[src/rtl/stream_mux_nto1_pkg.sv]
// Shared definitions for the N-to-1 stream multiplexer: arbitration mode encodings.
package stream_mux_nto1_pkg;

   localparam int MUX_MODE_SELECT = 0;
   localparam int MUX_MODE_RR     = 1;

endpackage

[src/rtl/stream_mux_nto1_rr_arbiter.sv]
// Combinational round-robin arbiter: picks the first asserted request scanning upward from ptr,
// wrapping at CHANNELS (which need not be a power of two).
module rr_arbiter #(
   parameter int CHANNELS = 4,
   parameter int SELW     = $clog2(CHANNELS)
) (
   input  logic [CHANNELS-1:0] req,
   input  logic [SELW-1:0]     ptr,
   output logic [SELW-1:0]     gnt_idx,
   output logic                gnt_any
);

   // Scan from farthest to nearest so the request closest to ptr is the one left standing.
   always_comb begin : scan
      int j;
      gnt_idx = '0;
      gnt_any = 1'b0;
      j       = 0;
      for (int k = CHANNELS - 1; k >= 0; k--) begin
         j = ((int'(ptr) + k) >= CHANNELS) ? (int'(ptr) + k - CHANNELS) : (int'(ptr) + k);
         if (req[j]) begin
            gnt_idx = j[SELW-1:0];
            gnt_any = 1'b1;
         end else begin
            gnt_idx = gnt_idx;
            gnt_any = gnt_any;
         end
      end
   end

endmodule

[src/rtl/stream_mux_nto1.sv]
// N-to-1 valid/ready multiplexer with a single registered output stage; grant comes from
// an explicit select (MODE 0) or a round-robin arbiter (MODE 1).
module stream_mux_nto1
   import stream_mux_nto1_pkg::*;
#(
   parameter int SIZE     = 16,
   parameter int CHANNELS = 4,
   parameter int MODE     = 0,
   parameter int SELW     = $clog2(CHANNELS)
) (
   input  logic                     clk,
   input  logic                     rst,
   input  logic [CHANNELS*SIZE-1:0] in_data,
   input  logic [CHANNELS-1:0]      in_valid,
   output logic [CHANNELS-1:0]      in_ready,
   input  logic [SELW-1:0]          sel,
   output logic [SIZE-1:0]          out_data,
   output logic                     out_valid,
   input  logic                     out_ready,
   output logic [SELW-1:0]          out_chan
);

   logic [SIZE-1:0]     out_data_q, out_data_d;
   logic                out_valid_q, out_valid_d;
   logic [SELW-1:0]     out_chan_q, out_chan_d;
   logic [SELW-1:0]     rr_ptr_q, rr_ptr_d;
   logic [SELW-1:0]     gnt_idx_s;
   logic                gnt_any_s;
   logic                free_s;
   logic                xfer_in_s;
   logic [CHANNELS-1:0] in_ready_s;
   logic [SIZE-1:0]     mux_data_s;

   assign free_s = !out_valid_q || out_ready;

   generate
      if (MODE == MUX_MODE_RR) begin : g_rr
         logic unused_sel_s;
         assign unused_sel_s = ^sel;
         rr_arbiter #(.CHANNELS(CHANNELS), .SELW(SELW)) u_arb (
            .req     (in_valid),
            .ptr     (rr_ptr_q),
            .gnt_idx (gnt_idx_s),
            .gnt_any (gnt_any_s)
         );
      end else begin : g_sel
         // An out-of-range select never grants.
         always_comb begin
            gnt_idx_s = sel;
            if (int'(sel) < CHANNELS) begin
               gnt_any_s = in_valid[sel];
            end else begin
               gnt_any_s = 1'b0;
            end
         end
      end
   endgenerate

   assign xfer_in_s = !rst && gnt_any_s && free_s;

   always_comb begin
      in_ready_s = '0;
      if (xfer_in_s) begin
         in_ready_s[gnt_idx_s] = 1'b1;
      end else begin
         in_ready_s = '0;
      end
   end

   always_comb begin
      mux_data_s = '0;
      for (int c = 0; c < CHANNELS; c++) begin
         mux_data_s = mux_data_s | ((gnt_idx_s == c[SELW-1:0]) ? in_data[c*SIZE +: SIZE] : '0);
      end
   end

   // A new word may replace one leaving on the same edge, so load takes priority over drain.
   always_comb begin
      out_data_d  = out_data_q;
      out_chan_d  = out_chan_q;
      out_valid_d = out_valid_q;
      rr_ptr_d    = rr_ptr_q;
      if (xfer_in_s) begin
         out_data_d  = mux_data_s;
         out_chan_d  = gnt_idx_s;
         out_valid_d = 1'b1;
      end else if (out_valid_q && out_ready) begin
         out_valid_d = 1'b0;
      end else begin
         out_valid_d = out_valid_q;
      end
      if ((MODE == MUX_MODE_RR) && xfer_in_s) begin
         if (gnt_idx_s == SELW'(CHANNELS - 1)) begin
            rr_ptr_d = '0;
         end else begin
            rr_ptr_d = gnt_idx_s + SELW'(1);
         end
      end else begin
         rr_ptr_d = rr_ptr_q;
      end
   end

   always_ff @(posedge clk) begin
      if (rst) begin
         out_data_q  <= '0;
         out_chan_q  <= '0;
         out_valid_q <= 1'b0;
         rr_ptr_q    <= '0;
      end else begin
         out_data_q  <= out_data_d;
         out_chan_q  <= out_chan_d;
         out_valid_q <= out_valid_d;
         rr_ptr_q    <= rr_ptr_d;
      end
   end

   assign in_ready  = in_ready_s;
   assign out_data  = out_data_q;
   assign out_valid = out_valid_q;
   assign out_chan  = out_chan_q;

endmodule

[config.mk]
export PLATFORM = asap7
export DESIGN_NAME = stream_mux_nto1
export DESIGN_NICKNAME = d
export VERILOG_FILES = /design/src/rtl/stream_mux_nto1_pkg.sv /design/src/rtl/stream_mux_nto1_rr_arbiter.sv /design/src/rtl/stream_mux_nto1.sv
export SDC_FILE = /design/constraint.sdc
export NUM_CORES = 1
export LEC_CHECK = 0
export ABC_AREA = 1
export BUFFER_PORTS_ARGS = -buffer_cell BUFx2_ASAP7_75t_R
export CORE_MARGIN = 1.2
export CORE_UTILIZATION = 54
export CORNER = BC
export CTS_CLUSTER_DIAMETER = 15
export DETAILED_ROUTE_END_ITERATION = 7
export PLACE_DENSITY = 0.85
export SYNTH_ARGS = -nofsm -noshare
export SYNTH_HDL_FRONTEND = slang
export SYNTH_SLANG_ARGS = --single-unit
[constraint.sdc]
# times in ps, capacitances in fF
create_clock -name clk -period 200 [get_ports clk]
set_input_delay 10 -clock clk [delete_from_list [all_inputs] [get_ports clk]]
set_output_delay 10 -clock clk [all_outputs]
set_load 2 [all_outputs]
==> flow_metrics.tcl, run 1 <==
set metrics [dict create \
    fill_cells 319 \
    reg2reg_slack_ps 33 \
    crit_fanout 4 \
    rsz0062_at_grt "false" \
    synth_area_per_cell_sq_um 0.1007 \
    cts_buffer_depth 2 \
    fin_util 0.6999 \
    wl_m3_um 279 \
    final_cells 443 \
    synth-warning-count 1 \
    timing.rr.start "out_valid$_SDFFE_PP0P_" \
    die_y_um 9.841 \
    routed-wl-m4_um 58 \
    layout_setup_ws_ps 15.37 \
    max-slew-margin-rel 0.7248 \
    m2_length_um 216 \
    skew_ps 2.704 \
    layout.area.seq_sq_um 5.540 \
    dieArea_sq_um 96.85 \
    synth_cell_types 20 \
    drv_slew 0 \
    critPathSlowestCell "DFFHQNx1" \
    ant_nets 0 \
    cts_inserted_buffers 3 \
    synth_xor_area_frac 0 \
    synth_compound_area_frac 0.09703 \
    worst_path_largest_cell_delay_ps 44 \
    clock-root-buffer "BUFx2" \
    fmax_mhz 5416 \
    drive_gt1_frac 0.3188 \
    num-nets-final 463 \
    synth-adder-area-share 0 \
    first_pass_iters 4 \
    status "completed" \
    remaining_drc_errors 0 \
    route.vias.total 2362 \
    use_m3 0.1528 \
    hold_violations 0 \
    cts_setup_buffers 0 \
    drv_cap 0 \
    grt-busiest-layer "M2" \
    routedWlPerCell_um 1.406 \
    grt_pass1_vias 2425 \
    cts_tree "built" \
    cpMostUsedCell "NOR2x1" \
    setup-tns-final_ps 0 \
    clock_latency_ps 34 \
    crit_start "out_valid$_SDFFE_PP0P_" \
    die_x_um 9.841 \
    multi_input_area_sq_um 19.03 \
    clkSlewWorstSetupHoldPaths_ps 25 \
    io_buffers 95 \
    startpoint_type "flop" \
    grt_pass1_wl_um 1013 \
    tightest_slew_ps 88.05 \
    place.gp.congestion 0.5508 \
    htreeDepth 1 \
    path_cells "NOR2x1, NOR2x1, INVx1, AOI21x1, AND3x1, BUFx2" \
    fin_crit_ps 184.6 \
    endpoint "in_ready[0]" \
    core-area_sq_um 53.93 \
    start_util 0.5545 \
    place_worst_setup_slack_ps 27.13 \
    ir_drop_v 0.003015 \
    overflow 0 \
    detail_route.wirelength_um 623 \
    rows 27 \
    dp_hpwl_um 554.9 \
    fin_crit_sh 0.9231 \
    power.leakage_nw 22.19 \
    m2_usage 0.1542 \
    critical_path_class "reg -> out" \
    postSynthCellCount 297 \
    setup.worst_path.end_class "output port" \
    cts.sinks 19 \
    reg2reg_depth 7 \
    synth_comb_area_leader "simple AND/OR/NAND/NOR gates" \
    hold_path.class "in -> reg" \
    grt_util_m4 0.02980 \
    synth-simple-area-share 0.5392 \
    critPathRequiredTime_ps 190 \
    io_pins 96 \
    cp.arrival_ps 175 \
    grt_max_degree 34 \
    synth_fp_nets 370 \
    diodes 0 \
    netlist_area_sq_um 29.90 \
    viasPerCell 5.332 \
    powerDensity_nw_per_um2 11560 \
    dpl.cell_count 438 \
    grt.total_usage 0.07956 \
    timing.rr.end "out_data[2]$_SDFFE_PP0P_" \
    area_growth_pct 26.23 \
    yosysSeqAreaShare 0.1853 \
    setup_viol 0 \
    dr.first_iter.drc_count 70 \
    synth-seq-cells 19 \
]
==> cell type report <==
class | instances | share of cell area
flip-flops and latches | 19 | 0.1468
clock buffers | 4 | 0.01197
inverters | 74 | 0.08845
multi-input cells | 188 | 0.5041
repair buffers | 104 | 0.2070
well taps | 54 | 0.04171
==> kinds of logic after synthesis <==
family | after synthesis
buffers and inverters | 90
and+or+nand+nor | 163
DFF | 19
AOI/OAI and AO/OA | 25
==> sequential cells by signal, indices dropped and copies added, names as in the netlist <==
register / flops
out_data: 16
out_chan: 2
out_valid: 1
==> repair_timing <==
action | in CTS | in global routing
hold buffers | 1 | 0
resized for setup | 0 | 0
hold endpoints to repair | 1 | 0
==> how the worst min path moves through the flow <==
| stage | from | end | slack [ps] | cells past startpoint |
|---|---|---|---|---|
| after global placement | out_ready | out_valid$_SDFFE_PP0P_ | 34 | 3 |
| after floorplan | out_ready | out_valid$_SDFFE_PP0P_ | 22 | 2 |
| after detailed placement | out_ready | out_valid$_SDFFE_PP0P_ | 35 | 3 |
| after global routing | out_ready | out_valid$_SDFFE_PP0P_ | 8 | 4 |
| final | out_ready | out_valid$_SDFFE_PP0P_ | 7 | 4 |
| after CTS | out_ready | out_valid$_SDFFE_PP0P_ | 6 | 4 |
==> synthesized netlist by cell type (all sizes together) <==
master | n | area share
AOI21 | 21 | 0.082
OAI21 | 3 | 0.012
AND2 | 1 | 0.0029
NOR2 | 71 | 0.23
NOR3 | 16 | 0.086
DFFHQN | 19 | 0.19
OA21 | 1 | 0.0034
NAND2 | 58 | 0.18
INV | 74 | 0.11
BUF | 16 | 0.067
AND3 | 17 | 0.050
==> where the power goes <==
| part | internal, W | total, W | switching [W] |
|---|---|---|---|
| sequential | 0.000154 | 0.000156 | 0.00000224 |
| clock | 0.0000542 | 0.000101 | 0.0000468 |
| combinational | 0.0000747 | 0.000179 | 0.000105 |
| total | 0.000283 | 0.000436 | 0.000154 |
==> cell usage in the layout, fill, tap and decap left out <==
cell type | netlist | final
AND2x2 | 1 | 1
AND3x1 | 17 | 17
AOI21x1 | 21 | 21
BUFx12 | 0 | 1
BUFx2 | 3 | 99
BUFx3 | 5 | 6
BUFx6f | 4 | 2
DFFHQNx1 | 19 | 19
INVx1 | 72 | 72
INVx3 | 1 | 1
INVx6 | 1 | 1
NAND2x1 | 55 | 55
NAND2x2 | 3 | 3
NOR2x1 | 62 | 62
NOR2x2 | 9 | 9
NOR3x1 | 16 | 16
OA21x2 | 1 | 1
OAI21x1 | 3 | 3
==> critical path: cells and delay by family (launching register included) <==
family / cells / cell delay (ps)
and+or+nand+nor: 3 / 50
buffers and inverters: 2 / 25
AOI/OAI and AO/OA: 1 / 20
DFF: 1 / 44
==> metrics by stage <==
stage	total power, W	hold slack (ps)	area, sq um
2_1_floorplan	0.0002972	21.91	29.90
3_3_place_gp	0.0003400	34.32	37.22
3_5_place_dp	0.0003417	34.62	37.22
4_1_cts	0.0004377	6.496	37.75
5_1_grt	0.0004498	7.502	37.75
6_report	0.0004364	7.346	37.75
==> metal layers <==
layer,vias up,share of wire
M1,1042,-
M2,1114,0.35
M3,136,0.45
M4,70,0.093
M5,0,0.11
M6,0,0
M7,-,0
(Power assumes the default switching activity.)
==> inputs of run 2 (changes only) <==
--- a/config.mk
+++ b/config.mk
@@ -5,10 +5,9 @@
 export SDC_FILE = /design/constraint.sdc
 export NUM_CORES = 1
 export LEC_CHECK = 0
-export ABC_AREA = 1
 export BUFFER_PORTS_ARGS = -buffer_cell BUFx2_ASAP7_75t_R
 export CORE_MARGIN = 1.2
-export CORE_UTILIZATION = 54
+export CORE_UTILIZATION = 53
 export CORNER = BC
 export CTS_CLUSTER_DIAMETER = 15
 export DETAILED_ROUTE_END_ITERATION = 7
==> constraint.sdc (replaced) <==
# times in ps, capacitances in fF
create_clock -name clk -period 239 [get_ports clk]
set_input_delay 11.95 -clock clk [delete_from_list [all_inputs] [get_ports clk]]
set_output_delay 11.95 -clock clk [all_outputs]
set_load 2 [all_outputs]
==> run 2 against run 1 <==
  * Critical path type unchanged
  * Largest power group unchanged
  * Total power shrank 17%
  * Worst setup slack gained 23 ps
  * Highest routed layer unchanged
  * Combinational power fell by 20%
  * Global-route usage rose by 0.41 points
==> flow_metrics.tcl, run 2 <==
set metrics [dict create \
    status "completed" \
    area_growth_pct 28.48 \
    netlist_area_sq_um 26.26 \
    synth_top_area_share 0.2110 \
    grt_pass1_wl_um 963 \
    io_pins 96 \
    path_buf_inv 1 \
    cts_buffer_depth 2 \
    routedWlPerCell_um 1.704 \
    layout_setup_ws_ps 38.69 \
    grt.total_usage 0.08363 \
    fin_area_sq_um 33.74 \
    drive_gt1_frac 0.5241 \
    synth_compound_area_frac 0.3987 \
    viasPerCell 6.310 \
    critical_path_class "reg -> out" \
    cts_tree "built" \
    overflow 0 \
    synth.area.top_cells "DFFHQNx1, OA211x2, AO31x2" \
    max-slew-margin-rel 0.6136 \
    first_pass_iters 4 \
    start_util 0.5585 \
    layout_commonest_cell "BUFx2" \
    setup-tns-final_ps 0 \
    fin_crit_ps 200.3 \
    startpoint_type "flop" \
    grt_max_degree 61 \
    setup_viol 0 \
    synth_area_per_cell_sq_um 0.1162 \
    rows 25 \
    rsz0062_at_grt "false" \
    cpMostUsedCell "NOR2x1" \
    cts.sinks 19 \
    synth-seq-cells 19 \
    skew_ps 1.775 \
    synth-simple-area-share 0.2215 \
    hold_path.class "in -> reg" \
    routed-wl-m4_um 64 \
    synth_fp_nets 299 \
    cts_inserted_buffers 3 \
    place.gp.congestion 0.5303 \
    synth-adder-area-share 0 \
    dp_hpwl_um 499.2 \
    power.leakage_nw 18.86 \
    dpl.cell_count 356 \
    path_cells "NOR2x1, OR2x2, OR3x1, NOR2x1, BUFx2" \
    hold_violations 0 \
    htreeDepth 1 \
    clock_latency_ps 33 \
    drv_slew 0 \
    m2_length_um 225 \
    yosysMostFrequentCell "INVx1" \
    ant_nets 0 \
    route.vias.total 2278 \
    synthArstFlopShare 0 \
    powerDensity_nw_per_um2 10770 \
    critPathSlowestCell "DFFHQNx1" \
    place_worst_setup_slack_ps 44.18 \
    critPathRequiredTime_ps 227 \
    tightest_slew_ps 123.7 \
    top_layer_used "M5" \
    io_buffers 95 \
    grt_pass1_vias 2181 \
    cp_top_family "simple AND/OR/NAND/NOR gates" \
    layout_common_cells "BUFx2, INVx1, OA211x2" \
    synth_cell_types 22 \
    dr.first_iter.drc_count 54 \
    synth-warning-count 1 \
    drv_cap 0 \
    fmax_mhz 4992 \
    synth_area_leader_cell "DFFHQNx1" \
    largest_reg_flops 16 \
    detail_route.wirelength_um 615 \
    synth_flop_cell "DFFHQNx1" \
    yosysSeqAreaShare 0.2110 \
    diodes 0 \
    synth_comb_area_leader "compound AO/OA/AOI/OAI gates" \
    synth_xor_area_frac 0 \
    cts-resized-gates 0 \
    synth_commonest_cells "INVx1, OA211x2, NAND2x1" \
    setup.worst_path.end_class "output port" \
    remaining_drc_errors 0 \
    clkSlewWorstSetupHoldPaths_ps 25 \
    fin_crit_sh 0.8381 \
    final_cells 361 \
    dieArea_sq_um 89.08 \
    core-area_sq_um 47.02 \
    die_x_um 9.438 \
    num-nets-final 385 \
    ir_drop_v 0.003356 \
    worst_path_largest_cell_delay_ps 44 \
    power_w 0.0003633 \
    cp.arrival_ps 188 \
    place_area_sq_um 33.21 \
    die_y_um 9.438 \
    postSynthCellCount 226 \
    clock-root-buffer "BUFx2" \
    crit_fanout 18 \
    wl_m3_um 259 \
]
==> run 2: cell count changes in the layout (fill, tap and decap cells not counted), sizes merged, moves of 2 or more <==
cell	change
AND2	+2
AND3	-14
AO211	+2
AO31	+16
AOI21	-5
AOI211	+2
BUF	-2
INV	-20
NAND2	-26
NOR2	-67
NOR3	-16
OA211	+34
OAI21	-3
OR5	+16
==> run 2: stage by stage <==
step	hold WS (ps)	util
after global routing	6.318	0.7175
after detailed placement	34.17	0.7064
after CTS	5.972	0.7175
final	6.486	0.7175
after global placement	34.07	0.7064
after floorplan	25.58	-
==> run 2: logic make-up after synthesis <==
kind of cell | after synthesis
buffers and inverters | 75
AO/OA/AOI/OAI | 71
AND/OR/NAND/NOR | 61
flip-flops | 19
==> run 2: layout make-up <==
type	instances	area, sq um
repair buffers	102	7.582
well taps	50	1.458
fillers	274	13.28
clock buffers	4	0.4520
multi-input cells	132	16.29
flip-flops and latches	19	5.540
inverters	54	2.420
==> run 2: path summary, 6_finish.rpt <==
path                                                  end  depth (start not counted)                      from  slack, ps
worst max-delay path                          in_ready[0]                          5    out_valid$_SDFFE_PP0P_         39
worst min register to register   out_data[4]$_SDFFE_PP0P_                          2  out_data[4]$_SDFFE_PP0P_         50
worst min-delay path            out_data[13]$_SDFFE_PP0P_                          3                       rst          6
worst max register to register  out_data[12]$_SDFFE_PP0P_                          4    out_valid$_SDFFE_PP0P_         84
==> run 2: metal layers <==
metal  GRT usage  vias up
M1             -      951
M2        0.1845     1088
M3        0.1472      178
M4       0.02437       61
M5       0.05500        0
M6             0        0
M7             0        -
==> run 2: power by group <==
group / total, W / switching [W] / internal (W) / leakage [nW]
clock: 0.0000839 / 0.0000386 / 0.0000453 / 0.359
sequential: 0.000137 / 0.00000541 / 0.000131 / 3.10
combinational: 0.000143 / 0.0000711 / 0.0000717 / 15.4
==> run 2: worst min-delay path, stage by stage <==
cell     delay, ps
BUFx2           10
BUFx2           22
AOI21x1          9
==> run 2: repair_timing <==
action                                 4_1_cts  5_1_grt
endpoints found under the hold margin        7        0
hold buffers                                 1        0
setup buffers                                0        0
==> inputs of run 3 (changes only) <==
--- a/config.mk
+++ b/config.mk
@@ -7,11 +7,11 @@
 export LEC_CHECK = 0
 export BUFFER_PORTS_ARGS = -buffer_cell BUFx2_ASAP7_75t_R
 export CORE_MARGIN = 1.2
-export CORE_UTILIZATION = 53
+export CORE_UTILIZATION = 44
 export CORNER = BC
 export CTS_CLUSTER_DIAMETER = 15
 export DETAILED_ROUTE_END_ITERATION = 7
-export PLACE_DENSITY = 0.85
+export PLACE_DENSITY = 0.76
 export SYNTH_ARGS = -nofsm -noshare
 export SYNTH_HDL_FRONTEND = slang
 export SYNTH_SLANG_ARGS = --single-unit
==> constraint.sdc (replaced) <==
# times in ps, capacitances in fF
create_clock -name clk -period 164 [get_ports clk]
set_input_delay 8.2 -clock clk [delete_from_list [all_inputs] [get_ports clk]]
set_output_delay 8.2 -clock clk [all_outputs]
set_load 2 [all_outputs]
==> run 3 against run 2 <==
  * Critical path depth unchanged
  * Utilization down 11 points
  * Via count is 3.4% higher
  * Clock power grew 3.9%
  * First-iteration DRC count increased by 9.3%
  * Final cell count up 5.0%
  * Sequential share of layout area is 0.73 points lower
  * Wire length up 4.7%
  * The flow now finishes with violations (setup timing)
  * Worst hold slack improved by 3.5 ps
==> flow_metrics.tcl, run 3 (same netlist as run 2, synthesis figures left out) <==
set metrics [dict create \
    skew_ps 2.092 \
    crit_fanout 3 \
    ant_nets 0 \
    powerDensity_nw_per_um2 14460 \
    core-area_sq_um 57.97 \
    place.gp.congestion 0.5295 \
    start_util 0.4530 \
    overflow 0 \
    critical_path_class "reg -> out" \
    area_growth_pct 34.42 \
    clock-root-buffer "BUFx2" \
    hold_violations 0 \
    clkSlewWorstSetupHoldPaths_ps 24 \
    hold_path.class "in -> reg" \
    dp_hpwl_um 539.5 \
    io_buffers 95 \
    drv_slew 0 \
    min-delay-start "out_ready" \
    die_y_um 10.13 \
    cts_buffer_depth 2 \
    max-slew-margin-rel 0.8427 \
    cts_tree "built" \
    fin_crit_sh 1.082 \
    setup.worst_path.end_class "output port" \
    detail_route.wirelength_um 644 \
    dr.first_iter.drc_count 59 \
    grt_pass1_vias 2351 \
    rsz0062_at_grt "true" \
    setup_viol 4 \
    rows 28 \
    fin_util 0.6089 \
    layout_common_cells "BUFx2, INVx1, OA211x2" \
    diodes 0 \
    tightest_slew_ps 50.34 \
    remaining_drc_errors 0 \
    failed_checks "setup timing" \
    place_worst_setup_slack_ps 4.186 \
    layout_setup_ws_ps -13.39 \
    status "finished, violations left" \
    viasPerCell 6.214 \
    cts.sinks 19 \
    startpoint_type "flop" \
    layout_commonest_cell "BUFx2" \
    io_pins 96 \
    clock_latency_ps 34 \
    crit_start "out_valid$_SDFFE_PP0P_" \
    drv_cap 0 \
    die_x_um 10.13 \
    dieArea_sq_um 102.5 \
    cts_inserted_buffers 3 \
    power.leakage_nw 20.22 \
    ir_drop_v 0.002817 \
    grt.total_usage 0.07642 \
    routedWlPerCell_um 1.699 \
    largest_reg_flops 16 \
    fmax_mhz 5637 \
    timing.rr.start "out_valid$_SDFFE_PP0P_" \
    num-nets-final 397 \
    critPathRequiredTime_ps 156 \
    drive_gt1_frac 0.5449 \
    grt_max_degree 28 \
    route.vias.total 2355 \
    cp.arrival_ps 169 \
    htreeDepth 1 \
    grt_pass1_wl_um 1004 \
    fin_crit_ps 177.4 \
    first_pass_iters 4 \
]
[run 3: cell count changes in the layout (fill, tap and decap cells not counted)]
cell / delta
AND3x1: -1
BUFx2: -3
BUFx12: -1
AND3x4: +1
OR2x6: +1
OR2x2: -1
BUFx3: +12
BUFx6f: +4
[run 3: critical path, cell delays in order (launching register included)]
cell and delay (ps):
DFFHQNx1 44, NOR2x1 17, OR2x6 22, OR3x1 26, NOR2x1 10, BUFx3 15
[run 3: routing by layer]
layer  wire length [um]  share of wire  vias up  track usage
M7                    0              0        -            0
M6                    0              0        0            0
M1                    -              -      975            -
M4                   68           0.11       66      0.02177
M2                  225           0.35     1156       0.1595
M3                  285           0.44      158       0.1438
M5                   66           0.10        0      0.04946
[run 3: what timing repair did]
| item | in CTS | in global routing |
|---|---|---|
| setup buffers | 2 | 0 |
| hold endpoints to repair | 2 | 0 |
| hold buffers | 1 | 0 |
| endpoints found under the setup margin | 4 | 16 |
| resized for setup | 6 | 1 |
| pin swaps | 4 | 8 |
[run 3: worst paths after layout]
kind | end | slack, ps | depth (start not counted)
max | in_ready[0] | -13 | 5
min | out_valid$_SDFFE_PP0P_ | 10 | 4
max reg2reg | out_data[12]$_SDFFE_PP0P_ | 2 | 5
min reg2reg | out_data[13]$_SDFFE_PP0P_ | 51 | 2
[run 3: layout make-up]
| type | count | area (sq um) |
|---|---|---|
| timing repair buffer | 114 | 8.923 |
| sequential | 19 | 5.540 |
| inverter | 54 | 2.420 |
| multi-input combinational | 132 | 16.49 |
| tap | 56 | 1.633 |
| fill | 348 | 22.67 |
| clock buffer | 4 | 0.2916 |
[run 3: metrics by stage]
stage | TNS (ps) | power [W] | hold slack [ps] | std cells | instance area [sq um]
2_1_floorplan | 0 | 0.0003561 | 21.83 | 226 | 26.26
3_3_place_gp | 0 | 0.0004245 | 37.31 | 373 | 34.58
3_5_place_dp | 0 | 0.0004265 | 38.02 | 373 | 34.58
4_1_cts | -52.04 | 0.0005117 | 9.319 | 380 | 35.28
5_1_grt | -83.73 | 0.0005273 | 9.754 | 379 | 35.30
6_report | -45.41 | 0.0005103 | 9.952 | 379 | 35.30
[run 3: power by group]
group | leakage (nW) | internal (W) | switching, W
clock | 0.174 | 0.0000327 | 0.0000545
sequential | 3.10 | 0.000191 | 0.00000784
combinational | 16.9 | 0.000117 | 0.000107
